`src/rtl/dff_arb_pkg.sv`:
```
// Shared types and helpers for the round-robin register write arbiter.
// Holds the FSM state type, the wrap-around requester search and the owner width rule.
package dff_arb_pkg;

  localparam int MAX_N = 8;
  localparam int IDX_W = 3;

  typedef enum logic {
    IDLE  = 1'b0,
    GRANT = 1'b1
  } state_t;

  function automatic int owner_width(input int n);
    return (n < 2) ? 1 : $clog2(n);
  endfunction

  // First set bit of req_v at or above ptr, wrapping within the n live requesters.
  function automatic logic [IDX_W-1:0] rr_next(
    input logic [MAX_N-1:0] req_v,
    input logic [IDX_W-1:0] ptr,
    input int               n
  );
    logic [IDX_W-1:0] pick;
    logic             found;
    int               idx;
    pick  = '0;
    found = 1'b0;
    for (int i = 0; i < MAX_N; i++) begin
      idx = (int'(ptr) + i) % n;
      if (i < n && !found && req_v[idx[IDX_W-1:0]]) begin
        pick  = idx[IDX_W-1:0];
        found = 1'b1;
      end
    end
    return pick;
  endfunction

endpackage

```
`src/rtl/dff_reg_en.sv`:
```
// W-bit D register with write enable, exposing q and its complement q_bar.
// Captures d_i on the rising edge when en_i is high; no backpressure, always accepts.
module dff_reg_en #(
  parameter int W = 8
) (
  input  logic         clk,
  input  logic         rst,
  input  logic         en_i,
  input  logic [W-1:0] d_i,
  output logic [W-1:0] q_o,
  output logic [W-1:0] q_bar_o
);

  always_ff @(posedge clk) begin
    if (rst) begin
      q_o <= '0;
    end else if (en_i) begin
      q_o <= d_i;
    end
  end

  assign q_bar_o = ~q_o;

endmodule

```
`src/rtl/dff_reg_arbiter.sv`:
```
// Round-robin arbiter granting one of N requesters per cycle write access to a shared register.
// Grant lands 1 cycle after req, data 1 cycle after grant; lock holds the grant for up to MAX_HOLD beats.
module dff_reg_arbiter
  import dff_arb_pkg::*;
#(
  parameter int N        = 4,
  parameter int W        = 8,
  parameter int MAX_HOLD = 4
) (
  input  logic                        clk,
  input  logic                        rst,
  input  logic [N-1:0]                req,
  input  logic [N-1:0]                lock,
  input  logic [N*W-1:0]              wdata,
  output logic [N-1:0]                gnt,
  output logic [owner_width(N)-1:0]   owner,
  output logic                        busy,
  output logic                        ack,
  output logic [W-1:0]                q,
  output logic [W-1:0]                q_bar
);

  localparam int OW = owner_width(N);
  localparam int BW = $clog2(MAX_HOLD + 1);

  state_t           state_q, state_d;
  logic [N-1:0]     gnt_q, gnt_d;
  logic [OW-1:0]    owner_q, owner_d;
  logic [OW-1:0]    ptr_q, ptr_d;
  logic [BW-1:0]    beat_q, beat_d;
  logic             ack_q, ack_d;
  logic             wen;
  logic [OW-1:0]    nxt_ptr;
  logic [MAX_N-1:0] req_ext;
  logic [W-1:0]     wr_dat;

  always_comb begin
    req_ext        = '0;
    req_ext[N-1:0] = req;
  end

  assign nxt_ptr = (owner_q == OW'(N - 1)) ? '0 : owner_q + OW'(1);
  assign wr_dat  = wdata[int'(owner_q)*W +: W];

  always_ff @(posedge clk) begin
    if (rst) begin
      state_q <= IDLE;
      gnt_q   <= '0;
      owner_q <= '0;
      ptr_q   <= '0;
      beat_q  <= '0;
      ack_q   <= 1'b0;
    end else begin
      state_q <= state_d;
      gnt_q   <= gnt_d;
      owner_q <= owner_d;
      ptr_q   <= ptr_d;
      beat_q  <= beat_d;
      ack_q   <= ack_d;
    end
  end

  always_comb begin
    state_d = state_q;
    gnt_d   = gnt_q;
    owner_d = owner_q;
    ptr_d   = ptr_q;
    beat_d  = beat_q;
    ack_d   = 1'b0;
    wen     = 1'b0;
    case (state_q)
      IDLE: begin
        gnt_d  = '0;
        beat_d = '0;
        if (|req) begin
          state_d = GRANT;
          owner_d = OW'(rr_next(req_ext, IDX_W'(ptr_q), N));
          gnt_d   = {{(N-1){1'b0}}, 1'b1} << owner_d;
          beat_d  = BW'(1);
        end
      end
      GRANT: begin
        wen   = req[owner_q];
        ack_d = req[owner_q];
        if (lock[owner_q] && req[owner_q] && (beat_q < BW'(MAX_HOLD))) begin
          beat_d = beat_q + BW'(1);
        end else begin
          // Searching from owner+1 lets a lone, still-requesting owner win again last.
          ptr_d = nxt_ptr;
          if (|req) begin
            owner_d = OW'(rr_next(req_ext, IDX_W'(nxt_ptr), N));
            gnt_d   = {{(N-1){1'b0}}, 1'b1} << owner_d;
            beat_d  = BW'(1);
          end else begin
            state_d = IDLE;
            gnt_d   = '0;
            beat_d  = '0;
          end
        end
      end
      default: begin
        state_d = IDLE;
        gnt_d   = '0;
        beat_d  = '0;
      end
    endcase
  end

  dff_reg_en #(.W(W)) u_reg (
    .clk     (clk),
    .rst     (rst),
    .en_i    (wen),
    .d_i     (wr_dat),
    .q_o     (q),
    .q_bar_o (q_bar)
  );

  assign gnt   = gnt_q;
  assign owner = owner_q;
  assign ack   = ack_q;
  assign busy  = (state_q == GRANT);

endmodule
```
`config.mk`:
```
export PLATFORM = asap7
export DESIGN_NAME = dff_reg_arbiter
export DESIGN_NICKNAME = d
export VERILOG_FILES = /design/src/rtl/dff_arb_pkg.sv /design/src/rtl/dff_reg_en.sv /design/src/rtl/dff_reg_arbiter.sv
export SDC_FILE = /design/constraint.sdc
export NUM_CORES = 1
export LEC_CHECK = 0
export CAP_MARGIN = 40
export CORE_ASPECT_RATIO = 0.5
export CORE_MARGIN = 2
export CORE_UTILIZATION = 30
export CORNER = BC
export CTS_BUF_LIST = BUFx8_ASAP7_75t_R
export DETAILED_ROUTE_END_ITERATION = 6
export DONT_BUFFER_PORTS = 1
export SYNTH_ARGS = -nofsm -noshare
export SYNTH_HDL_FRONTEND = slang
export SYNTH_SLANG_ARGS = --single-unit
```
`constraint.sdc`:
```
# times in ps, capacitances in fF
create_clock -name clk -period 410 [get_ports clk]
set_input_delay 82 -clock clk [delete_from_list [all_inputs] [get_ports clk]]
set_output_delay 82 -clock clk [all_outputs]
set_load 0.5 [all_outputs]
```
Yosys cells after proc, flatten, opt, wreduce, memory -nomap -nowiden. Index checks and enable logic that the tools add are counted. W data, S select, Z words.

Register bits: 21. Input bits: 42. Output and inout port bits: 24. Logic and storage cells: 134.

$add $sub $neg: 8. Order comparisons: 10. Eq/ne operators: 4. Shifts and indexed selects: 3. Multiplexer cells: 70. Bitwise logic cells: 9. Reductions and logical operators: 23.

Operator list (number): $mux W1 (35); $mux W2 (17); $shiftx A32 B6 Y8 (1); $lt A3 B4 Y1 const B (6); $bmux W1 S3 (6); $mux W4 (3); $reduce_or A2 Y1 (6); $add A2 B2 Y2 const B (4); $bmux W1 S2 (4); $logic_and A1 B1 Y1 (8); $lt A2 B4 Y1 const B (2); $not A8 Y8 (1); $pmux W4 S2 (1); $shl A1 B2 Y4 const A (2); $add A2 B1 Y2 const B (3); $and A1 B1 Y1 const A (6); $logic_not A1 Y1 (6); $pmux W3 S2 (1); $ne A2 B2 Y1 const B (2); $pmux W2 S2 (1); $reduce_or A4 Y1 (1); $add A3 B1 Y3 const B (1); $lt A2 B3 Y1 const B (1); $lt A3 B3 Y1 const B (1); 7 further kinds (8).

Longest topological paths before layout. Gate-level depths: netlist of run 1.

Depth after elaboration: 30. Mapped depth: 8. Mapped depth without buffers: 6.

Modules after synthesis. Synthesis of run 1 repeated with hierarchy kept, for this count alone.

Cell total of the unflattened synthesis: 203. Area total of the unflattened synthesis: 22.876 µm².

Modules (own cells, without submodules): dff_reg_arbiter (instances 1, cells each 161, area each 17.467 µm², sequential area each 3.791 µm²); dff_reg_en (instances 1, cells each 42, area each 5.409 µm², sequential area each 2.333 µm²).

Least setup slack after synthesis of run 1. No wires, ideal clock.

Path kind: input port to flip-flop. Start: in req[0]. End: reg owner_q[1] (netlist: owner[1]). Setup time: 15.1 ps. Arrival time: 220.1 ps. Required time: 394.9 ps. Slack: 174.8 ps. Cell stages on the path: 7. Path buffers: 1. Path through: BUFx3 AND2x2 AO211x2 AND4x2 AND2x4 AND3x1 OA31x2.

Cells in the longest elaborated chain, start to end: 27. Elaborated cells between the ends (all ways): 75. Those cells by class: eq/ne (3); mux (56); reduce/logical (16).

RTL lines: start, declared (line dff_reg_arbiter.sv:12) `input logic [N-1:0] req,`; $bmux W1 S2 (line dff_arb_pkg.sv:30) `if (i < n && !found && req_v[idx[IDX_W-1:0]]) begin`; $mux W1 (implied by the code) (line dff_arb_pkg.sv:30); $mux W1 (line dff_arb_pkg.sv:30); $mux W1 (line dff_reg_arbiter.sv:90) `if (|req) begin`; $mux W1 (line dff_reg_arbiter.sv:85) `if (lock[owner_q] && req[owner_q] && (beat_q < BW'(MAX_HOLD))) begin`; $mux W1 (line dff_reg_arbiter.sv:71) `case (state_q)`; $logic_not A1 Y1 (line dff_arb_pkg.sv:30); $logic_and A1 B1 Y1 (line dff_arb_pkg.sv:30); [11 not listed]; $logic_and A1 B1 Y1 (line dff_arb_pkg.sv:30); $mux W2 (line dff_arb_pkg.sv:30); $mux W2 (line dff_reg_arbiter.sv:90); $mux W2 (line dff_reg_arbiter.sv:85); $mux W2 (line dff_reg_arbiter.sv:71); $mux W2 (line dff_reg_arbiter.sv:90); $mux W2 (line dff_reg_arbiter.sv:85); $pmux W2 S2 (line dff_reg_arbiter.sv:71); end signal, assigned (line dff_reg_arbiter.sv:56) `owner_q <= owner_d;`; end, declared (line dff_reg_arbiter.sv:28) `logic [OW-1:0] owner_q, owner_d;`.

Several ways; a longest one is shown, not always the timed one. The select of a mux whose other input is x is not followed. A chain may end at the register's enable or synchronous reset.

Final worst setup path of run 1.
Start: reg owner_q[1] (netlist: owner[1]). End: reg owner_q[1] (netlist: owner[1]).

Cells in the longest elaborated chain, start to end: 29. Elaborated cells between the ends (all ways): 56. Those cells by class: add/sub (4); eq/ne (2); mux (35); bitwise (3); reduce/logical (12).

RTL lines: branches (longest 29 deep; another with $add A2 B1 Y2).

Parallel ways; which one is timed is not known. The select of a mux whose other input is x is not followed.

==> flow_metrics.py, run 1 <==
metrics = {
    "status": {
        "status": "finished clean",
    },
    "logic_synthesis": {
        "ys_seq_area_frac": 0.266,
        "ys_types": 31,
        "yosysTopAreaCellShare": 0.266,
        "ys_ff_latch": 21,
        "syn-num-nets": 239,
        "synthAdderAreaFrac": 0,
        "syn_area_per_cell_sq_um": 0.117,
        "netlist_instances": 197,
        "synthFlopType": "DFFHQNx1",
        "synth_comb_area_leader": "compound AO/OA/AOI/OAI gates",
        "synth-compound-area-share": 0.332,
        "syn-cell-area_sq_um": 23.0,
        "ys_async_sr_fraction": 0,
        "synthXorXnorAreaFrac": 0.0140,
        "yosys-top-cells-area": "DFFHQNx1, AND2x2, AO21x1, OA211x2, NAND2x1",
        "yosys.area_share.simple": 0.283,
        "synth-warning-count": 1,
        "yosysTopAreaCell": "DFFHQNx1",
    },
    "timing": {
        "hold_viol": 0,
        "rsz0062_at_grt": "no",
        "setup_viol": 0,
        "maxSlewHeadroom": 0.561,
        "max_slew.worst_pin.slew_ps": 141,
        "layout_min_cycle_time_ps": 260,
        "holdWs_ps": 41.6,
        "skew_ps": 1.24,
        "fin_crit_sh": 0.634,
        "final-max-slew-violation-count": 0,
        "postLayoutSetupSlackWorst_ps": 150,
        "fmax_ghz": 3.85,
        "finalSetupTns_ps": 0,
    },
    "floorplan": {
        "pin_count": 66,
        "dieArea_sq_um": 167,
        "core.rowCount": 22,
        "start_util": 0.314,
        "core_area_sq_um": 73.1,
        "die_x_um": 16.4,
        "fp.dieH_um": 10.2,
    },
    "run": {
        "drv_cap": 0,
    },
    "power": {
        "power.share.sequential": 0.400,
        "switching_share": 0.309,
        "p_int_mw": 0.185,
        "p_switching_mw": 0.0825,
        "p_comb_frac": 0.377,
        "leakage_nw": 14.6,
        "clkPwrFrac": 0.223,
        "peakVddDrop_mv": 2.50,
        "powerDensity_mw_per_mm2": 11300,
    },
    "grt": {
        "grt_pass1_vias": 1532,
        "grt_max_degree": 28,
        "globalRouteTotalUtil": 0.0392,
        "grt-ovfl-total": 0,
        "grt_pass1_wl_um": 825,
    },
    "critical_path": {
        "worst-path-buf-inv": 1,
        "ff2ff_setup_slack_ps": 150,
        "crit_chain": "INVx1 > AO211x2 > AND4x2 > AND2x4 > AND3x1 > OA31x2",
        "r2r-end": "owner[1]",
        "critPathSlowestCell": "DFFHQNx1",
        "cp_max_fo": 16,
        "worstPathRequired_ps": 438,
        "cpPeakStageDelay_ps": 69,
        "reg2reg_depth": 6,
        "crit_type": "reg -> reg",
        "arrival_ps": 288,
        "cp-start-kind": "flip-flop",
        "crit_family": "flip-flops",
        "timing.rr.start": "owner[1]",
        "cp-end-kind": "flip-flop",
    },
    "clock_network": {
        "cts_hold_buf": 0,
        "cts_setup_buffers": 0,
        "cts_tree": "done",
        "cts_buffers": 3,
        "cts_sinks": 21,
        "htree_num_levels": 1,
        "cts_root_buf": "BUFx8",
        "clk_path_buf_depth": 2,
        "clkTransAtPathRegs_ps": 12,
        "cts_resized": 0,
        "clk_latency_ps": 34,
    },
    "placement": {
        "portBuffers": 0,
        "dp_slack_ps": 145,
        "gp_congestion": 0.543,
        "dpl.cell_count": 227,
        "dp_hpwl_um": 454,
    },
    "cells_and_area": {
        "fillCellCount": 354,
        "nNetsFinal": 230,
        "final_common_cell": "AND2x2",
        "final_cell_mix": "AND2x2, AO21x1, INVx1, DFFHQNx1, NAND2x1",
        "stdcell_count": 231,
        "regArea_sq_um": 6.12,
        "drive_gt1_frac": 0.422,
        "multi_input_area_sq_um": 14.5,
        "areaGrowthSynthToFinish_pct": 2.34,
        "antenna_cells": 0,
    },
    "routing": {
        "routedWlPerCell_um": 2.34,
        "first_iter_violations": 56,
        "drt.antenna.violating_nets": 0,
        "drc": 0,
        "route.m4.wl_um": 70,
        "wl_um": 541,
        "wl_m2_um": 222,
        "highest_layer": "M5",
        "drt-pass1-iter-count": 2,
        "via_count": 1634,
        "avgViaCountPerCell": 7.07,
        "wl_m3_um": 198,
    },
    "min_path": {
        "hold_path_end": "owner[0]",
        "hold_depth": 1,
        "hp-class": "in -> reg",
        "holdCritStartpoint": "rst",
    },
}
## power groups by stage
stage / clock (mW) / combinational, mW / sequential (mW)
after CTS: 0.0603 / 0.102 / 0.107
after global routing: 0.0628 / 0.106 / 0.108
after floorplan: 0 / 0.108 / 0.101
after detailed placement: 0 / 0.101 / 0.110
after global placement: 0 / 0.101 / 0.109
final: 0.0595 / 0.101 / 0.107
## stage by stage
step | utilization | cell area [sq um] | total power, mW
after global routing | 0.322 | 23.5 | 0.277
final | 0.322 | 23.5 | 0.267
after global placement | 0.314 | 22.9 | 0.210
after CTS | 0.322 | 23.5 | 0.269
after floorplan | - | 23.0 | 0.209
after detailed placement | 0.314 | 22.9 | 0.211
## routing by layer
metal | GRT usage | vias to the layer above
M4 | 0.0280 | 38
M5 | 0.0232 | 0
M1 | - | 649
M3 | 0.0604 | 116
M6 | 0 | 0
M7 | 0 | -
M2 | 0.0836 | 831
## kinds of logic after synthesis
| kind of cell | Yosys count |
|---|---|
| simple gates | 70 |
| compound gates | 67 |
| buf+inv | 37 |
| flops | 21 |
| xor+xnor | 2 |
## registers in the layout (all words and copies together), names as in the netlist
register / cells
beat_q: 3
gnt: 4
ptr_q: 2
owner: 2
busy: 1
u_reg.q_o: 8
ack: 1
## cell usage after synthesis (2+ instances only)
library cell  count
AND2x2           27
AO21x1           23
DFFHQNx1         21
INVx1            21
NAND2x1          16
OA211x2          14
OA21x2           12
BUFx2             9
OR2x2             9
NOR2x1            6
AO32x1            5
AO211x2           4
AND3x1            3
AO221x1           3
BUFx3             3
AND2x4            2
AO22x1            2
NOR3x1            2
OR3x1             2
XOR2x2            2
## area by class of cell
class	instances	share of cell area
multi-input combinational	139	0.615
tap	44	0.0545
clock buffer	3	0.0223
sequential	21	0.260
clock inverter	1	0.00248
inverter	23	0.0458
## worst max path at each step
stage | from | endpoint | cells after the start | slack, ps
floorplan | req[0] | owner[1] | 7 | 175
global placement | owner[1] | owner[1] | 6 | 147
detailed placement | owner[1] | owner[1] | 6 | 145
CTS | owner[1] | owner[1] | 6 | 150
global route | owner[1] | owner[1] | 6 | 141
finish | owner[1] | owner[1] | 6 | 150
Note: power is estimated with default switching activity, not from simulation.
==> run 2: changes to the inputs <==
==> constraint.sdc (replaced) <==
# times in ps, capacitances in fF
create_clock -name clk -period 250 [get_ports clk]
set_input_delay 50 -clock clk [delete_from_list [all_inputs] [get_ports clk]]
set_output_delay 50 -clock clk [all_outputs]
set_load 0.5 [all_outputs]
==> flow_metrics.py, run 2 (same netlist as run 1, synthesis figures left out) <==
metrics = {
    "clock_network": {
        "clk_latency_ps": 34,
        "cts_root_buf": "BUFx8",
        "cts_setup_buffers": 0,
        "htree_num_levels": 1,
        "cts_hold_buf": 0,
        "cts_resized": 0,
        "cts_tree": "done",
        "clk_path_buf_depth": 2,
        "clkTransAtPathRegs_ps": 12,
        "cts_sinks": 21,
        "cts_buffers": 3,
    },
    "timing": {
        "finalSetupTns_ps": 0,
        "hold_viol": 0,
        "maxSlewHeadroom": 0.747,
        "max_slew.worst_pin.slew_ps": 81.1,
        "final-max-slew-violation-count": 0,
        "setup_viol": 0,
        "rsz0062_at_grt": "no",
        "fin_crit_sh": 0.858,
        "layout_min_cycle_time_ps": 215,
        "fmax_ghz": 4.66,
        "skew_ps": 1.05,
        "holdWs_ps": 9.58,
    },
    "critical_path": {
        "crit_type": "reg -> reg",
        "critPathSlowestCell": "DFFHQNx1",
        "cp_max_fo": 21,
        "cp-start-kind": "flip-flop",
        "crit_chain": "BUFx6f > INVx5 > AO211x2 > AND4x2 > AND2x4 > AND3x1 > OA31x2",
        "worstPathRequired_ps": 278,
        "arrival_ps": 242,
        "crit_family": "simple AND/OR/NAND/NOR gates",
        "cp-end-kind": "flip-flop",
        "worst-path-buf-inv": 2,
        "cpPeakStageDelay_ps": 49,
    },
    "grt": {
        "grt_pass1_wl_um": 852,
        "grt-ovfl-total": 0,
        "grt_max_degree": 22,
        "globalRouteTotalUtil": 0.0407,
        "grt_pass1_vias": 1566,
    },
    "cells_and_area": {
        "final_common_cell": "AND2x2",
        "antenna_cells": 0,
        "areaGrowthSynthToFinish_pct": 4.50,
        "largest_reg_flops": 8,
        "largest_register": "u_reg.q_o",
        "nNetsFinal": 235,
        "drive_gt1_frac": 0.438,
        "final_cell_mix": "AND2x2, AO21x1, INVx1, DFFHQNx1, NAND2x1",
    },
    "routing": {
        "first_iter_violations": 70,
        "route.m4.wl_um": 85,
        "avgViaCountPerCell": 7.12,
        "routedWlPerCell_um": 2.38,
        "drt-pass1-iter-count": 3,
        "wl_m3_um": 221,
        "drt.antenna.violating_nets": 0,
        "wl_m2_um": 217,
        "wl_um": 562,
        "drc": 0,
        "via_count": 1681,
    },
    "floorplan": {
        "die_x_um": 16.4,
        "core_area_sq_um": 73.1,
        "fp.dieH_um": 10.2,
        "dieArea_sq_um": 167,
        "start_util": 0.314,
        "core.rowCount": 22,
        "pin_count": 66,
    },
    "power": {
        "leakage_nw": 15.2,
        "peakVddDrop_mv": 3.66,
        "powerDensity_mw_per_mm2": 18400,
    },
    "placement": {
        "gp_congestion": 0.551,
        "portBuffers": 0,
        "dp_hpwl_um": 473,
    },
    "min_path": {
        "hp-class": "in -> reg",
    },
    "run": {
        "drv_cap": 0,
    },
    "status": {
        "status": "finished clean",
    },
}
## run 2: worst paths after layout
check        depth (start not counted)        to  slack, ps  startpoint
max                                  7  owner[1]         35    owner[0]
min                                  1  owner[0]         10         rst
max reg2reg                          7  owner[1]         35    owner[0]
min reg2reg                          2    gnt[0]         50      gnt[0]
## run 2: per-stage QoR
step                      utilization  instances  instance area (sq um)  total power [mW]  worst slack, ps
after floorplan                     -        197                   23.0             0.342             46.8
after global placement          0.321        232                   23.4             0.349             33.7
after detailed placement        0.321        232                   23.4             0.351             30.8
after CTS                       0.329        236                   24.0             0.446             36.5
after global routing            0.329        236                   24.0             0.459             28.8
final                           0.329        236                   24.0             0.443             35.4
## run 2: cell type report
cell class | count | area (sq um)
Clock buffer | 3 | 0.525
Clock inverter | 1 | 0.0583
Fill cell | 362 | 49.1
Inverter | 23 | 1.08
Multi-Input combinational cell | 139 | 14.5
Sequential cell | 21 | 6.12
Tap cell | 44 | 1.28
Timing Repair Buffer | 5 | 0.496
## run 2: power by group
part	leakage (nW)	internal (mW)	switching, mW
clock	0.489	0.0558	0.0420
sequential	3.39	0.151	0.0153
combinational	11.3	0.0991	0.0801
total	15.2	0.306	0.137
## run 2: metal layers
metal	track usage	vias to the layer above	part of all wire
M1	-	659	-
M2	0.0844	859	0.39
M3	0.0672	118	0.39
M4	0.0332	45	0.15
M5	0.0163	0	0.066
M6	0	0	0
M7	0	-	0
==> run 3: changes to the inputs <==
--- a/config.mk
+++ b/config.mk
@@ -10,7 +10,7 @@
 export CORE_MARGIN = 2
 export CORE_UTILIZATION = 30
 export CORNER = BC
-export CTS_BUF_LIST = BUFx8_ASAP7_75t_R
+export CTS_BUF_LIST = BUFx2_ASAP7_75t_R BUFx4_ASAP7_75t_R BUFx8_ASAP7_75t_R
 export DETAILED_ROUTE_END_ITERATION = 6
 export DONT_BUFFER_PORTS = 1
 export SYNTH_ARGS = -nofsm -noshare
==> flow_metrics.py, run 3 (same netlist as run 1, synthesis figures left out) <==
metrics = {
    "floorplan": {
        "start_util": 0.314,
        "die_x_um": 16.4,
        "pin_count": 66,
        "dieArea_sq_um": 167,
        "core_area_sq_um": 73.1,
        "fp.dieH_um": 10.2,
        "core.rowCount": 22,
    },
    "timing": {
        "finalSetupTns_ps": 0,
        "max_slew.worst_pin.slew_ps": 80.0,
        "rsz0062_at_grt": "no",
        "setup_viol": 0,
        "layout_min_cycle_time_ps": 216,
        "final-max-slew-violation-count": 0,
        "fin_crit_sh": 0.865,
        "skew_ps": 1.53,
        "maxSlewHeadroom": 0.750,
        "hold_viol": 0,
        "fmax_ghz": 4.63,
    },
    "power": {
        "power_mw": 0.415,
        "leakage_nw": 14.9,
        "powerDensity_mw_per_mm2": 17400,
        "peakVddDrop_mv": 3.31,
    },
    "cells_and_area": {
        "largest_reg_flops": 8,
        "final_cell_mix": "AND2x2, AO21x1, INVx1, DFFHQNx1, NAND2x1",
        "areaGrowthSynthToFinish_pct": 3.55,
        "largest_register": "u_reg.q_o",
        "drive_gt1_frac": 0.438,
        "regArea_sq_um": 6.12,
        "multi_input_area_sq_um": 14.5,
        "antenna_cells": 0,
        "final_common_cell": "AND2x2",
        "fillCellCount": 360,
        "nNetsFinal": 235,
    },
    "routing": {
        "routedWlPerCell_um": 2.42,
        "avgViaCountPerCell": 7.04,
        "drt-pass1-iter-count": 3,
        "drc": 0,
        "via_count": 1661,
        "drt.antenna.violating_nets": 0,
        "first_iter_violations": 53,
        "wl_um": 570,
    },
    "grt": {
        "grt_pass1_vias": 1571,
        "grt_pass1_wl_um": 855,
        "globalRouteTotalUtil": 0.0408,
        "grt_max_degree": 22,
        "grt-ovfl-total": 0,
    },
    "clock_network": {
        "cts_sinks": 21,
        "clk_path_buf_depth": 2,
        "cts_buffers": 3,
        "htree_num_levels": 1,
        "clkTransAtPathRegs_ps": 17,
        "cts_root_buf": "BUFx4",
        "cts_resized": 0,
        "cts_tree": "done",
        "cts_setup_buffers": 0,
        "clk_latency_ps": 39,
        "cts_hold_buf": 0,
    },
    "placement": {
        "gp_congestion": 0.551,
        "portBuffers": 0,
        "dp_hpwl_um": 473,
    },
    "critical_path": {
        "cp_max_fo": 21,
        "r2r-end": "owner[1]",
        "cp-start-kind": "flip-flop",
        "timing.rr.start": "owner[0]",
        "cp-end-kind": "flip-flop",
        "cp-endpoint": "owner[1]",
        "critPathLaunch": "owner[0]",
        "reg2reg_depth": 7,
        "crit_type": "reg -> reg",
        "arrival_ps": 250,
        "worstPathRequired_ps": 284,
        "ff2ff_setup_slack_ps": 34,
    },
    "min_path": {
        "hp-class": "in -> reg",
    },
    "status": {
        "status": "finished clean",
    },
    "run": {
        "drv_cap": 0,
    },
}
[run 3: cell types whose count changed in the layout (fill, tap and decap cells not counted)]
| cell | before | now |
|---|---|---|
| BUFx8 | 3 | 0 |
| BUFx4 | 0 | 3 |
[run 3: final cells by class]
| cell class | count | share of cell area |
|---|---|---|
| clock buffers | 3 | 0.0129 |
| flip-flops and latches | 21 | 0.257 |
| inverters | 23 | 0.0453 |
| multi-input cells | 139 | 0.607 |
| well taps | 44 | 0.0539 |
| repair buffers | 5 | 0.0208 |
| clock inverters | 1 | 0.00245 |
[run 3: layer usage]
metal / vias to the layer above / global-route usage / routed length [um]
M5: 0 / 0.0156 / 36
M3: 121 / 0.0685 / 226
M4: 43 / 0.0332 / 86
M7: - / 0 / 0
M6: 0 / 0 / 0
M2: 838 / 0.0840 / 220
M1: 659 / - / -
[run 3: worst min path at each step]
| stage | start | to | slack (ps) | cells after the start |
|---|---|---|---|---|
| global placement | rst | owner[0] | 46 | 1 |
| global route | rst | owner[0] | 3 | 1 |
| CTS | rst | owner[0] | 3 | 1 |
| floorplan | rst | owner[0] | 45 | 1 |
| detailed placement | rst | owner[0] | 47 | 1 |
| finish | rst | owner[0] | 3 | 1 |
[run 3: stage by stage]
stage / cells / instance area [sq um] / hold WS (ps) / util / worst slack (ps)
6_report: 236 / 23.8 / 3.46 / 0.326 / 33.8
5_1_grt: 236 / 23.8 / 2.77 / 0.326 / 28.5
4_1_cts: 236 / 23.8 / 2.97 / 0.326 / 35.0
3_5_place_dp: 232 / 23.4 / 46.5 / 0.321 / 30.8
3_3_place_gp: 232 / 23.4 / 46.3 / 0.321 / 33.7
2_1_floorplan: 197 / 23.0 / 44.7 / - / 46.8
[run 3: power by group]
part	internal [mW]	leakage, nW	switching, mW	total (mW)
Combinational	0.0991	11.3	0.0803	0.179
Clock	0.0303	0.261	0.0400	0.0703
Sequential	0.150	3.39	0.0153	0.165
[run 3: worst max-delay path: stages (launching register included)]
cell	delay [ps]
DFFHQNx1	50
BUFx6f	23
INVx5	15
AO211x2	28
AND4x2	33
AND2x4	18
AND3x1	19
OA31x2	22
